==> src/rtl/sys_if_cmd_master.sv <==
// Command-driven initiator for the sys_if register bus: runs WRITE, READ and POLL
// commands one at a time and returns one response per command.
module sys_if_cmd_master #(
  parameter int RD_WAIT      = 1,
  parameter int POLL_GAP     = 4,
  parameter int POLL_TIMEOUT = 1024
) (
  input  logic        sys_if_clk,
  input  logic        sys_if_rst,
  input  logic        cmd_valid,
  output logic        cmd_ready,
  input  logic [1:0]  cmd_op,
  input  logic [31:0] cmd_addr,
  input  logic [31:0] cmd_wdata,
  input  logic [31:0] cmd_mask,
  output logic        rsp_valid,
  input  logic        rsp_ready,
  output logic [31:0] rsp_rdata,
  output logic [1:0]  rsp_status,
  output logic        busy,
  output logic        sys_if_wen,
  output logic [31:0] sys_if_addr,
  output logic [31:0] sys_if_wdata,
  input  logic [31:0] sys_if_rdata
);

  localparam int WW    = $clog2(RD_WAIT + 1);
  localparam int GW    = (POLL_GAP > 0) ? $clog2(POLL_GAP + 1) : 1;
  localparam int ATT_W = $clog2(POLL_TIMEOUT + 1);

  localparam logic [WW-1:0]    WAIT_LAST = WW'(RD_WAIT - 1);
  localparam logic [GW-1:0]    GAP_LAST  = GW'((POLL_GAP > 0) ? POLL_GAP - 1 : 0);
  localparam logic [ATT_W-1:0] ATT_LAST  = ATT_W'(POLL_TIMEOUT - 1);

  localparam logic [1:0] OP_WRITE = 2'b00;
  localparam logic [1:0] OP_READ  = 2'b01;
  localparam logic [1:0] OP_POLL  = 2'b10;

  localparam logic [1:0] ST_OK      = 2'b00;
  localparam logic [1:0] ST_TIMEOUT = 2'b01;
  localparam logic [1:0] ST_ILLEGAL = 2'b10;

  typedef enum logic [2:0] {
    S_IDLE,
    S_WRITE,
    S_RD_WAIT,
    S_POLL_GAP,
    S_RESP
  } state_t;

  state_t            state_q;
  logic              cmd_ready_q, rsp_valid_q, busy_q, wen_q, is_poll_q;
  logic [31:0]       rsp_rdata_q, addr_q, wdata_q, exp_q, mask_q;
  logic [1:0]        rsp_status_q;
  logic [WW-1:0]     wait_q;
  logic [GW-1:0]     gap_q;
  logic [ATT_W-1:0]  att_q, att_d;
  logic              hit;

  function automatic logic poll_match(input logic [31:0] sample, input logic [31:0] expv,
                                      input logic [31:0] mask);
    return ((sample ^ expv) & mask) == 32'h0;
  endfunction

  assign att_d = att_q + 1'b1;
  assign hit   = poll_match(sys_if_rdata, exp_q, mask_q);

  always_ff @(posedge sys_if_clk or posedge sys_if_rst) begin
    if (sys_if_rst) begin
      state_q      <= S_IDLE;
      cmd_ready_q  <= 1'b0;
      rsp_valid_q  <= 1'b0;
      rsp_rdata_q  <= '0;
      rsp_status_q <= ST_OK;
      busy_q       <= 1'b0;
      wen_q        <= 1'b0;
      addr_q       <= '0;
      wdata_q      <= '0;
      exp_q        <= '0;
      mask_q       <= '0;
      is_poll_q    <= 1'b0;
      wait_q       <= '0;
      gap_q        <= '0;
      att_q        <= '0;
    end else begin
      case (state_q)
        S_IDLE: begin
          cmd_ready_q <= 1'b1;
          if (cmd_valid && cmd_ready_q) begin
            cmd_ready_q <= 1'b0;
            busy_q      <= 1'b1;
            exp_q       <= cmd_wdata;
            mask_q      <= cmd_mask;
            wait_q      <= '0;
            gap_q       <= '0;
            att_q       <= '0;
            is_poll_q   <= (cmd_op == OP_POLL);
            if (cmd_op == OP_WRITE || cmd_op == OP_READ || cmd_op == OP_POLL) begin
              addr_q  <= cmd_addr;
              wdata_q <= cmd_wdata;
            end
            case (cmd_op)
              OP_WRITE: begin
                wen_q   <= 1'b1;
                state_q <= S_WRITE;
              end
              OP_READ, OP_POLL: state_q <= S_RD_WAIT;
              default: begin
                // Illegal op answers immediately and never touches the bus.
                rsp_valid_q  <= 1'b1;
                rsp_rdata_q  <= '0;
                rsp_status_q <= ST_ILLEGAL;
                state_q      <= S_RESP;
              end
            endcase
          end
        end
        S_WRITE: begin
          wen_q        <= 1'b0;
          rsp_valid_q  <= 1'b1;
          rsp_rdata_q  <= '0;
          rsp_status_q <= ST_OK;
          state_q      <= S_RESP;
        end
        S_RD_WAIT: begin
          if (wait_q == WAIT_LAST) begin
            wait_q      <= '0;
            rsp_rdata_q <= sys_if_rdata;
            if (!is_poll_q || hit) begin
              att_q        <= att_d;
              rsp_valid_q  <= 1'b1;
              rsp_status_q <= ST_OK;
              state_q      <= S_RESP;
            end else if (att_q == ATT_LAST) begin
              att_q        <= att_d;
              rsp_valid_q  <= 1'b1;
              rsp_status_q <= ST_TIMEOUT;
              state_q      <= S_RESP;
            end else begin
              att_q   <= att_d;
              state_q <= (POLL_GAP == 0) ? S_RD_WAIT : S_POLL_GAP;
            end
          end else begin
            wait_q <= wait_q + 1'b1;
          end
        end
        S_POLL_GAP: begin
          if (gap_q == GAP_LAST) begin
            gap_q   <= '0;
            state_q <= S_RD_WAIT;
          end else begin
            gap_q <= gap_q + 1'b1;
          end
        end
        S_RESP: begin
          if (rsp_ready) begin
            rsp_valid_q <= 1'b0;
            busy_q      <= 1'b0;
            cmd_ready_q <= 1'b1;
            state_q     <= S_IDLE;
          end
        end
        default: state_q <= S_IDLE;
      endcase
    end
  end

  assign cmd_ready    = cmd_ready_q;
  assign rsp_valid    = rsp_valid_q;
  assign rsp_rdata    = rsp_rdata_q;
  assign rsp_status   = rsp_status_q;
  assign busy         = busy_q;
  assign sys_if_wen   = wen_q;
  assign sys_if_addr  = addr_q;
  assign sys_if_wdata = wdata_q;

endmodule

==> config.mk <==
export PLATFORM = ihp-sg13g2
export DESIGN_NAME = sys_if_cmd_master
export DESIGN_NICKNAME = d
export VERILOG_FILES = /design/src/rtl/sys_if_cmd_master.sv
export SDC_FILE = /design/constraint.sdc
export NUM_CORES = 1
export LEC_CHECK = 0
export ABC_AREA = 1
export ABC_CLOCK_PERIOD_IN_PS = 10050
export BUFFER_PORTS_ARGS = -buffer_cell sg13g2_buf_2
export CORE_AREA = 18 18 178 181
export DETAILED_ROUTE_END_ITERATION = 10
export DIE_AREA = 0 0 196 199
export GPL_ROUTABILITY_DRIVEN = 0
export PLACE_DENSITY = 0.88
export SLEW_MARGIN = 0
export SYNTH_ARGS = -nofsm -noshare
export SYNTH_HDL_FRONTEND = slang
export SYNTH_SLANG_ARGS = --single-unit
==> constraint.sdc <==
create_clock -name sys_if_clk -period 10.05 [get_ports sys_if_clk]
set_input_delay 2.01 -clock sys_if_clk [delete_from_list [all_inputs] [get_ports sys_if_clk]]
set_output_delay 2.01 -clock sys_if_clk [all_outputs]
set_load 0.01 [all_outputs]
Word level (Yosys, flattened, before mapping) --
Cells that the tools add are included.
Storage, ports and cells: register bits after elaboration 185, input bits 134, output and inout port bits 102, word-level logic and storage cells 105
Operators by class: $add $sub $neg 3, eq/ne operators 15, mux-type cells 42, bitwise operators 2, reduce and logical (&&, ||, !) cells 28
Operators by type and width (count):
- $mux W32 | 3
- $pmux W32 S3 | 1
- $and A32 B32 Y32 | 1
- $logic_not A32 Y1 | 1
- $xor A32 B32 Y32 | 1
- $mux W3 | 8
- $mux W11 | 2
- $pmux W11 S2 | 1
- $pmux W3 S5 | 1
- $mux W1 | 13
- $ne A2 B2 Y1 const B | 6
- $pmux W3 S2 | 2
- $reduce_and A3 Y1 | 4
- $add A11 B1 Y11 const B | 1
- $eq A11 B10 Y1 const B | 1
- $mux W2 | 5
- $eq A3 B2 Y1 const B | 3
- $pmux W1 S2 | 4
- $reduce_and A2 Y1 | 4
- $reduce_and A4 Y1 | 2
- $reduce_bool A2 Y1 | 4
- $pmux W2 S3 | 1
- $reduce_and A6 Y1 | 1
- $reduce_and A5 Y1 | 1
- 17 further kinds | 19

Longest topological paths before layout --
Gate-level depths: netlist of run 1.
depth after elaboration 7, depth in mapped cells 13, mapped depth without buffers 13

Worst setup path before layout of run 1 --
Ideal clock, no wire load.
kind in2reg, start input port cmd_valid, end register mask_q[10], setup time 0.122 ns, arrival 2.683 ns, data required time 9.928 ns, slack 7.245 ns, stages on the path 5, buffers on the path 2, cells stage by stage nand2_1 > nor2_1 > buf_2 > buf_1 > mux2_1
Between the ends: word-level cells in the longest chain between the ends 2
Ends and longest elaborated chain:
- start, declared | RTL line 10 | input logic cmd_valid,
- $logic_and A1 B1 Y1 | RTL line 89 | if (cmd_valid && cmd_ready_q) begin
- $reduce_and A2 Y1 (no line)
- end signal, assigned | RTL line 93 | mask_q <= cmd_mask;
- end, declared | RTL line 53 | logic [31:0] rsp_rdata_q, addr_q, wdata_q, exp_q, mask_q;
Every way passes these cells. A chain may end at the register's enable or synchronous reset.

Worst setup path in the final report of run 1 --
start input port cmd_valid, end register addr_q[13] (netlist: sys_if_addr[13])
Between the ends: word-level cells in the longest chain between the ends 2
Ends and longest elaborated chain:
- $logic_and A1 B1 Y1 | RTL line 89
- $reduce_and A3 Y1 (no line)
- end signal, assigned | RTL line 99 | addr_q <= cmd_addr;
- end, declared | RTL line 53
Every way passes these cells.

==> results.ini, run 1 <==
[detailed_routing]
routedWlPerCell_um=27.5
via_per_inst=5.68
route.detailed.drc=0
vias=6280
drt_pre_antenna_iters=4
ant_nets=0
drt_iter0_drc=343
routed_wl_um=30500

[synthesis]
avgSynthCellArea_um2=18.5
synth-seq-cells=184
synth_cells=776
yosysWarnings=1
synth_cell_type_count=23
synth_nets=910
ys_seq_area_frac=0.628
syn_area_mm2=0.0143

[grt]
grt_pass1_wl_um=46400
grtUsageTotal=0.104
grt_start_max_net_pins=17
first_global_vias=6549
overflow=0
antenna_found_initial=0

[cells_and_area]
nFillCells=1049
drive_gt1_frac=0.264
multi_input_area_mm2=0.00462
stdcell_area_mm2=0.0183
area_growth_pct=27.5
nNetsFinal=1234
finish.utilization=0.723
seqCellArea_mm2=0.00901
antennaDiodeCount=0

[sta]
worst_slew_pin_slew_ns=0.408
fanout_violations=1
finalHoldViolCount=0
skew_ns=0.00633
rsz0062_at_grt=no
fin_tns_setup_ns=0
slew_viol_final=0
relSlewSlack=0.837
min_period_ns=3.47
fmax_ghz=0.288
setup_viol_count_final=0
period_share=0.345

[worst_setup_path]
crit_arrival_ns=3.72
end_kind=flop
cp-start-kind=input port
cp.required_ns=10.30
crit_type=input port to flop
path_max_fanout=8

[die]
die_w_um=196
num_io_pins=236
core_mm2=0.0253
die-height_um=199
die_area_mm2=0.0390
start_util=0.567
rows=42
num_tap_cells=0

[cts]
cts.repair.resized=0
cts_tree=done
cts_buffers=49
clock_latency_ns=0.37
clockBufferDepth=3
clockRootBuffer=buf_8
cts_setup_buffers=0
holdBufCountCts=0
htree_levels=5
cts_sinks=184
clkTransAtPathRegs_ns=0.03

[min_path]
hp-class=flop to flop

[placement]
port_buffers=235
placed_area_mm2=0.0167
place_hpwl_um=24200

[power_and_ir_drop]
power_density_mw_per_mm2=162
fin_total_pwr_w=0.00296
ir_drop_v=0.00413
leakage_nw=588

[outcome]
violations=fanout limit
status=finished with violations

[job]
maxCapViolations=0

-- flip-flops by register name (all words and copies together) (netlist names) --
register and count:
att_q 11, busy 1, cmd_ready 1, exp_q 32, gap_q 3, is_poll_q 1, mask_q 32, rsp_rdata 32
rsp_status 2, rsp_valid 1, state_q 3, sys_if_addr 32, sys_if_wdata 32, sys_if_wen 1
-- cell usage after synthesis --
master,instances,area [um^2]
nor4_1,1,10.9
and2_1,1,9.07
inv_1,90,490
a22oi_1,1,10.8
nand2_2,6,65.3
or3_1,1,12.7
buf_1,27,196
nor2b_1,23,209
dfrbpq_1,184,9010
a21oi_1,46,417
nor2_1,87,631
o21ai_1,82,744
nand3_1,5,45.4
nand2_1,124,900
nand4_1,1,10.9
nor3_1,5,45.4
nand3b_1,3,38.1
mux2_1,63,1140
buf_2,3,27.2
xnor2_1,20,290
nor2_2,1,10.9
nand2b_1,1,9.07
nor3_2,1,16.3
-- logic make-up (layout without fill, tap and decap cells) --
kind of cell | count (synthesis) | in the layout | synth area share
AO/OA/AOI/OAI | 129 | 129 | 0.0817
XOR/XNOR | 20 | 20 | 0.0202
buffers and inverters | 120 | 450 | 0.0497
flip-flops | 184 | 184 | 0.628
multiplexers | 63 | 63 | 0.0797
AND/OR/NAND/NOR | 260 | 260 | 0.140
-- worst max-delay path, cell delays in order --
cell,delay [ns]
buf_2,0.05
nand2_1,0.07
nor2_1,0.28
nand2_1,0.31
buf_1,0.22
buf_1,0.21
buf_1,0.19
buf_1,0.20
mux2_1,0.17
-- routing by layer --
| layer | up-vias | global-route usage | wire length, um | share of wire |
|---|---|---|---|---|
| Metal5 | - | 0 | 13 | 0.00043 |
| Metal4 | 6 | 0.000230 | 645 | 0.021 |
| Metal3 | 128 | 0.171 | 14200 | 0.47 |
| Metal2 | 2852 | 0.256 | 15600 | 0.51 |
| Metal1 | 3294 | - | - | - |
-- power breakdown --
part           switching, W  internal [W]
logic              0.000363      0.000327
registers          0.000119       0.00145
clock network      0.000229      0.000474
total              0.000711       0.00225
-- cells in the final DEF (no fill, tap or decap), types with 3 or more instances in the layout --
master / synthesis / layout
a21oi_1: 46 / 46
o21ai_1: 82 / 82
buf_1: 27 / 68
nand3b_1: 3 / 3
buf_16: 0 / 16
dfrbpq_1: 184 / 184
xnor2_1: 20 / 20
nor2b_1: 23 / 23
nand2_1: 124 / 124
nor2_1: 87 / 87
nor3_1: 5 / 5
buf_8: 0 / 33
buf_2: 3 / 235
inv_1: 90 / 98
nand3_1: 5 / 5
nand2_2: 6 / 6
mux2_1: 63 / 63
-- cell type report --
cell class | instances | area share
sequential | 184 | 0.493
timing repair buffer | 303 | 0.143
clock inverter | 8 | 0.00238
clock buffer | 49 | 0.0822
multi-input combinational | 472 | 0.252
inverter | 90 | 0.0268
-- through the flow --
step,hold slack [ns],setup WS [ns],instances
after global placement,0.257,6.28,1049
after floorplan,0.247,4.71,776
after detailed placement,0.270,6.21,1049
final,0.279,6.58,1106
after global routing,0.295,6.48,1106
after CTS,0.281,6.60,1106
-- worst paths after layout --
path / depth (start not counted) / slack [ns] / start / to
worst max-delay path: 9 / 6.58 / cmd_valid / sys_if_addr[13]
worst min-delay path: 2 / 0.28 / gap_q[2] / gap_q[2]
worst max register to register: 9 / 7.88 / state_q[2] / sys_if_addr[13]
worst min register to register: 2 / 0.28 / gap_q[2] / gap_q[2]
max in group asynchronous: 7 / 6.86 / sys_if_rst / mask_q[5]
min in group asynchronous: 2 / 1.94 / sys_if_rst / rsp_rdata[16]
Note: power is estimated with default switching activity, not from simulation.
==> run 2, diff against run 1 <==
--- a/config.mk
+++ b/config.mk
@@ -6,13 +6,13 @@
 export NUM_CORES = 1
 export LEC_CHECK = 0
 export ABC_AREA = 1
-export ABC_CLOCK_PERIOD_IN_PS = 10050
+export ABC_CLOCK_PERIOD_IN_PS = 3300
 export BUFFER_PORTS_ARGS = -buffer_cell sg13g2_buf_2
-export CORE_AREA = 18 18 178 181
+export CORE_AREA = 18 18 184 187
 export DETAILED_ROUTE_END_ITERATION = 10
-export DIE_AREA = 0 0 196 199
+export DIE_AREA = 0 0 202 205
 export GPL_ROUTABILITY_DRIVEN = 0
-export PLACE_DENSITY = 0.88
+export PLACE_DENSITY = 0.82
 export SLEW_MARGIN = 0
 export SYNTH_ARGS = -nofsm -noshare
 export SYNTH_HDL_FRONTEND = slang
==> constraint.sdc (replaced) <==
create_clock -name sys_if_clk -period 3.3 [get_ports sys_if_clk]
set_input_delay 0.66 -clock sys_if_clk [delete_from_list [all_inputs] [get_ports sys_if_clk]]
set_output_delay 0.66 -clock sys_if_clk [all_outputs]
set_load 0.01 [all_outputs]
==> results.ini, run 2 (synthesis gave the netlist of run 1 again) <==
[outcome]
status=finished with violations
violations=fanout limit

[sta]
min_period_ns=1.89
fin_tns_setup_ns=0
worst_slew_pin_slew_ns=0.362
finalHoldViolCount=0
relSlewSlack=0.856
fmax_ghz=0.528
rsz0062_at_grt=no
slew_viol_final=0
fanout_violations=1
skew_ns=0.0166
setup_viol_count_final=0
period_share=0.574

[grt]
grt_pass1_wl_um=46200
grtUsageTotal=0.0985
first_global_vias=6566
antenna_found_initial=0
grt_start_max_net_pins=17
overflow=0

[cts]
clockBufferDepth=3
clock_latency_ns=0.38
cts_tree=done
clkTransAtPathRegs_ns=0.03
cts_setup_buffers=0
clockRootBuffer=buf_8
cts_buffers=49
cts_sinks=184
cts.repair.resized=0
htree_levels=5
holdBufCountCts=0

[placement]
place_hpwl_um=24200
port_buffers=235
placed_area_mm2=0.0168

[worst_setup_path]
end_kind=flop
path_cells=nor2_1, nand2_1, nor2_1, buf_1, buf_1, buf_1, buf_1, buf_1, mux2_1
crit_top_cell=buf_1
cp-start-kind=flop
critPathTopFamily=buffers and inverters
cp_num_buf_inv=5
rrSetupSlack_ns=1.41
cp.required_ns=3.57
cpMaxStageDelayCell=nor2_1
crit_type=flop to flop
r2r-end=mask_q[1]
r2r-start=state_q[2]
max_stage_delay_ns=0.27
crit_arrival_ns=2.16
path_max_fanout=7
r2r_cells=9

[die]
rows=44
die-height_um=205
die_area_mm2=0.0414
num_tap_cells=0
die_w_um=202
core_mm2=0.0275
start_util=0.521
num_io_pins=236

[min_path]
hp-class=flop to flop
holdPathEnd=gap_q[2]
hold_depth=2
worstHoldStart=gap_q[2]

[job]
maxCapViolations=0

[cells_and_area]
area_growth_pct=27.9
drive_gt1_frac=0.270
nNetsFinal=1239
antennaDiodeCount=0
stdcell_area_mm2=0.0183
nFillCells=1257
mostFrequentLayoutCell=buf_2
multi_input_area_mm2=0.00462
seqCellArea_mm2=0.00901
mostFrequentLayoutCells=242 x buf_2, 184 x dfrbpq_1, 124 x nand2_1

[detailed_routing]
route.detailed.drc=0
dr_wl_metal3_um=14300
routed_wl_um=30600
via_per_inst=5.58
drt_iter0_drc=221
wl_metal4_um=439
ant_nets=0
vias=6202
routedWlPerCell_um=27.5
drt_pre_antenna_iters=4
wl_metal2_um=15900

[power_and_ir_drop]
power_density_mw_per_mm2=491
leakage_nw=722
ir_drop_v=0.00790

==> run 2: cell count changes in the layout (fill, tap and decap cells not counted), sizes merged <==
cell / delta
buf: +5
==> run 2: area by class of cell <==
type,instances,share of cell area
sequential,184,0.491
multi-input combinational,472,0.252
timing repair buffer,308,0.146
clock buffer,49,0.0820
inverter,90,0.0268
clock inverter,8,0.00237
==> run 2: how the worst max path moves through the flow <==
stage,end,depth (start not counted),startpoint
5_1_grt,mask_q[13],8,state_q[2]
3_5_place_dp,mask_q[31],9,cmd_valid
6_report,mask_q[1],9,state_q[2]
4_1_cts,mask_q[31],9,state_q[2]
2_1_floorplan,att_q[0],1,sys_if_rst
3_3_place_gp,mask_q[31],9,cmd_valid
==> run 2: per-layer routing <==
layer   vias to the layer above  GRT usage  part of all wire
Metal3                       79      0.164              0.47
Metal5                        -          0                 0
Metal4                        0    0.00228             0.014
Metal1                     3292          -                 -
Metal2                     2831      0.237              0.52
==> run 2: worst min-delay path, stage by stage (launching register included) <==
cell and delay (ns):
dfrbpq_1 0.18, inv_1 0.04, a21oi_1 0.04
==> run 2: stage by stage <==
stage,hold WS [ns],util,setup slack (ns),total power (W),cells
after floorplan,0.247,-,0.844,0.00600,776
after global placement,0.261,0.610,1.09,0.00680,1054
after detailed placement,0.261,0.610,1.08,0.00689,1054
after global routing,0.293,0.666,1.27,0.00944,1111
after CTS,0.286,0.666,1.43,0.00906,1111
final,0.283,0.666,1.41,0.00901,1111
==> run 2: power breakdown <==
group / switching [W] / internal, W
logic: 0.00109 / 0.00100
registers: 0.000351 / 0.00442
clock network: 0.000700 / 0.00145
==> run 3, diff against run 2 <==
--- a/config.mk
+++ b/config.mk
@@ -6,13 +6,13 @@
 export NUM_CORES = 1
 export LEC_CHECK = 0
 export ABC_AREA = 1
-export ABC_CLOCK_PERIOD_IN_PS = 3300
+export ABC_CLOCK_PERIOD_IN_PS = 1700
 export BUFFER_PORTS_ARGS = -buffer_cell sg13g2_buf_2
-export CORE_AREA = 18 18 184 187
+export CORE_AREA = 18 18 192 195
 export DETAILED_ROUTE_END_ITERATION = 10
-export DIE_AREA = 0 0 202 205
+export DIE_AREA = 0 0 210 213
 export GPL_ROUTABILITY_DRIVEN = 0
-export PLACE_DENSITY = 0.82
+export PLACE_DENSITY = 0.79
 export SLEW_MARGIN = 0
 export SYNTH_ARGS = -nofsm -noshare
 export SYNTH_HDL_FRONTEND = slang
==> constraint.sdc (replaced) <==
create_clock -name sys_if_clk -period 1.7 [get_ports sys_if_clk]
set_input_delay 0.34 -clock sys_if_clk [delete_from_list [all_inputs] [get_ports sys_if_clk]]
set_output_delay 0.34 -clock sys_if_clk [all_outputs]
set_load 0.01 [all_outputs]
==> results.ini, run 3 (synthesis gave the netlist of run 1 again) <==
[outcome]
status=finished with violations
violations=fanout limit

[cells_and_area]
nNetsFinal=1256
antennaDiodeCount=0
mostFrequentLayoutCells=247 x buf_2, 184 x dfrbpq_1, 124 x nand2_1
stdcell_area_mm2=0.0186
nFillCells=1484
area_growth_pct=29.3
drive_gt1_frac=0.277
mostFrequentLayoutCell=buf_2
finish.utilization=0.614

[sta]
skew_ns=0.00451
relSlewSlack=0.856
fmax_ghz=0.674
worst_slew_pin_slew_ns=0.362
fanout_violations=1
setup_viol_count_final=0
finalHoldViolCount=0
period_share=0.873
rsz0062_at_grt=no
fin_tns_setup_ns=0
setup_slack_ns=0.216
min_period_ns=1.48
slew_viol_final=0
holdWs_ns=0.149

[detailed_routing]
via_per_inst=5.51
route.detailed.drc=0
routed_wl_um=31000
drt_iter0_drc=236
vias=6220
ant_nets=0
wl_metal2_um=15700
wl_metal4_um=569
drt_pre_antenna_iters=4
dr_wl_metal3_um=14800
routedWlPerCell_um=27.5

[worst_setup_path]
crit_type=flop to flop
cpMaxStageDelayCell=dfrbpq_1
max_stage_delay_ns=0.24
end_kind=flop
crit_arrival_ns=1.74
path_max_fanout=6
crit_top_cell=nand2_2
path_cells=nand3_1, nor2_2, nand4_1, nor3_2, nand3b_1, nand3_1, nand2_2, nand2_2, nand2_2
cp.required_ns=1.95
cp-start-kind=flop

[die]
start_util=0.475
core_mm2=0.0302
num_io_pins=236
num_tap_cells=0
die_w_um=210
rows=46
die_area_mm2=0.0447
die-height_um=213

[placement]
post-place-ws_ns=0.186
place_hpwl_um=24900
placed_area_mm2=0.0170
port_buffers=235

[power_and_ir_drop]
power_density_mw_per_mm2=950
ir_drop_v=0.0165
leakage_nw=874

[job]
maxCapViolations=0

[grt]
first_global_vias=6557
grt_pass1_wl_um=46500
grt_start_max_net_pins=17
antenna_found_initial=0
overflow=0
grtUsageTotal=0.0922

[cts]
clockRootBuffer=buf_8
clkTransAtPathRegs_ns=0.03
clock_latency_ns=0.37
cts_sinks=184
cts_tree=done
cts.repair.resized=0
htree_levels=5
cts_setup_buffers=0
cts_buffers=49
holdBufCountCts=0
clockBufferDepth=3

[min_path]
hp-class=input port to flop

[run 3: metrics by stage]
step,power [W],std cells
floorplan,0.0116,776
detailed placement,0.0135,1071
global placement,0.0134,1070
global route,0.0184,1128
CTS,0.0177,1128
finish,0.0176,1128
[run 3: final cells by class]
| type | instances | area, um^2 | area share |
|---|---|---|---|
| clock buffer | 49 | 1500 | 0.0811 |
| timing repair buffer | 325 | 2880 | 0.155 |
| multi-input combinational | 472 | 4620 | 0.249 |
| clock inverter | 8 | 43.5 | 0.00235 |
| inverter | 90 | 495 | 0.0267 |
| sequential | 184 | 9010 | 0.486 |
[run 3: per-layer routing]
metal / up-vias / share of wire / global-route usage
Metal5: - / 0 / 0
Metal2: 2790 / 0.51 / 0.221
Metal4: 0 / 0.018 / 0
Metal3: 89 / 0.48 / 0.156
Metal1: 3341 / - / -
[run 3: worst paths after layout]
check / start / end / slack [ns] / cells after the start
min in group asynchronous: sys_if_rst / is_poll_q / 0.34 / 3
max in group asynchronous: sys_if_rst / sys_if_addr[13] / 0.84 / 5
setup / recovery: att_q[0] / rsp_status[1] / 0.22 / 9
hold / removal: sys_if_rdata[29] / rsp_rdata[29] / 0.15 / 3
setup reg to reg: att_q[0] / rsp_status[1] / 0.22 / 9
hold reg to reg: gap_q[2] / gap_q[2] / 0.27 / 2
[run 3: report_power, final]
group	internal [W]	total [W]	switching (W)
clock network	0.00280	0.00414	0.00134
registers	0.00858	0.00927	0.000694
logic	0.00203	0.00421	0.00217
total	0.0134	0.0176	0.00420
[run 3: critical path, delay by kind of cell (launching register included)]
family | cells | cell delay (ns)
AND/OR/NAND/NOR | 9 | 1.14
flip-flops | 1 | 0.24
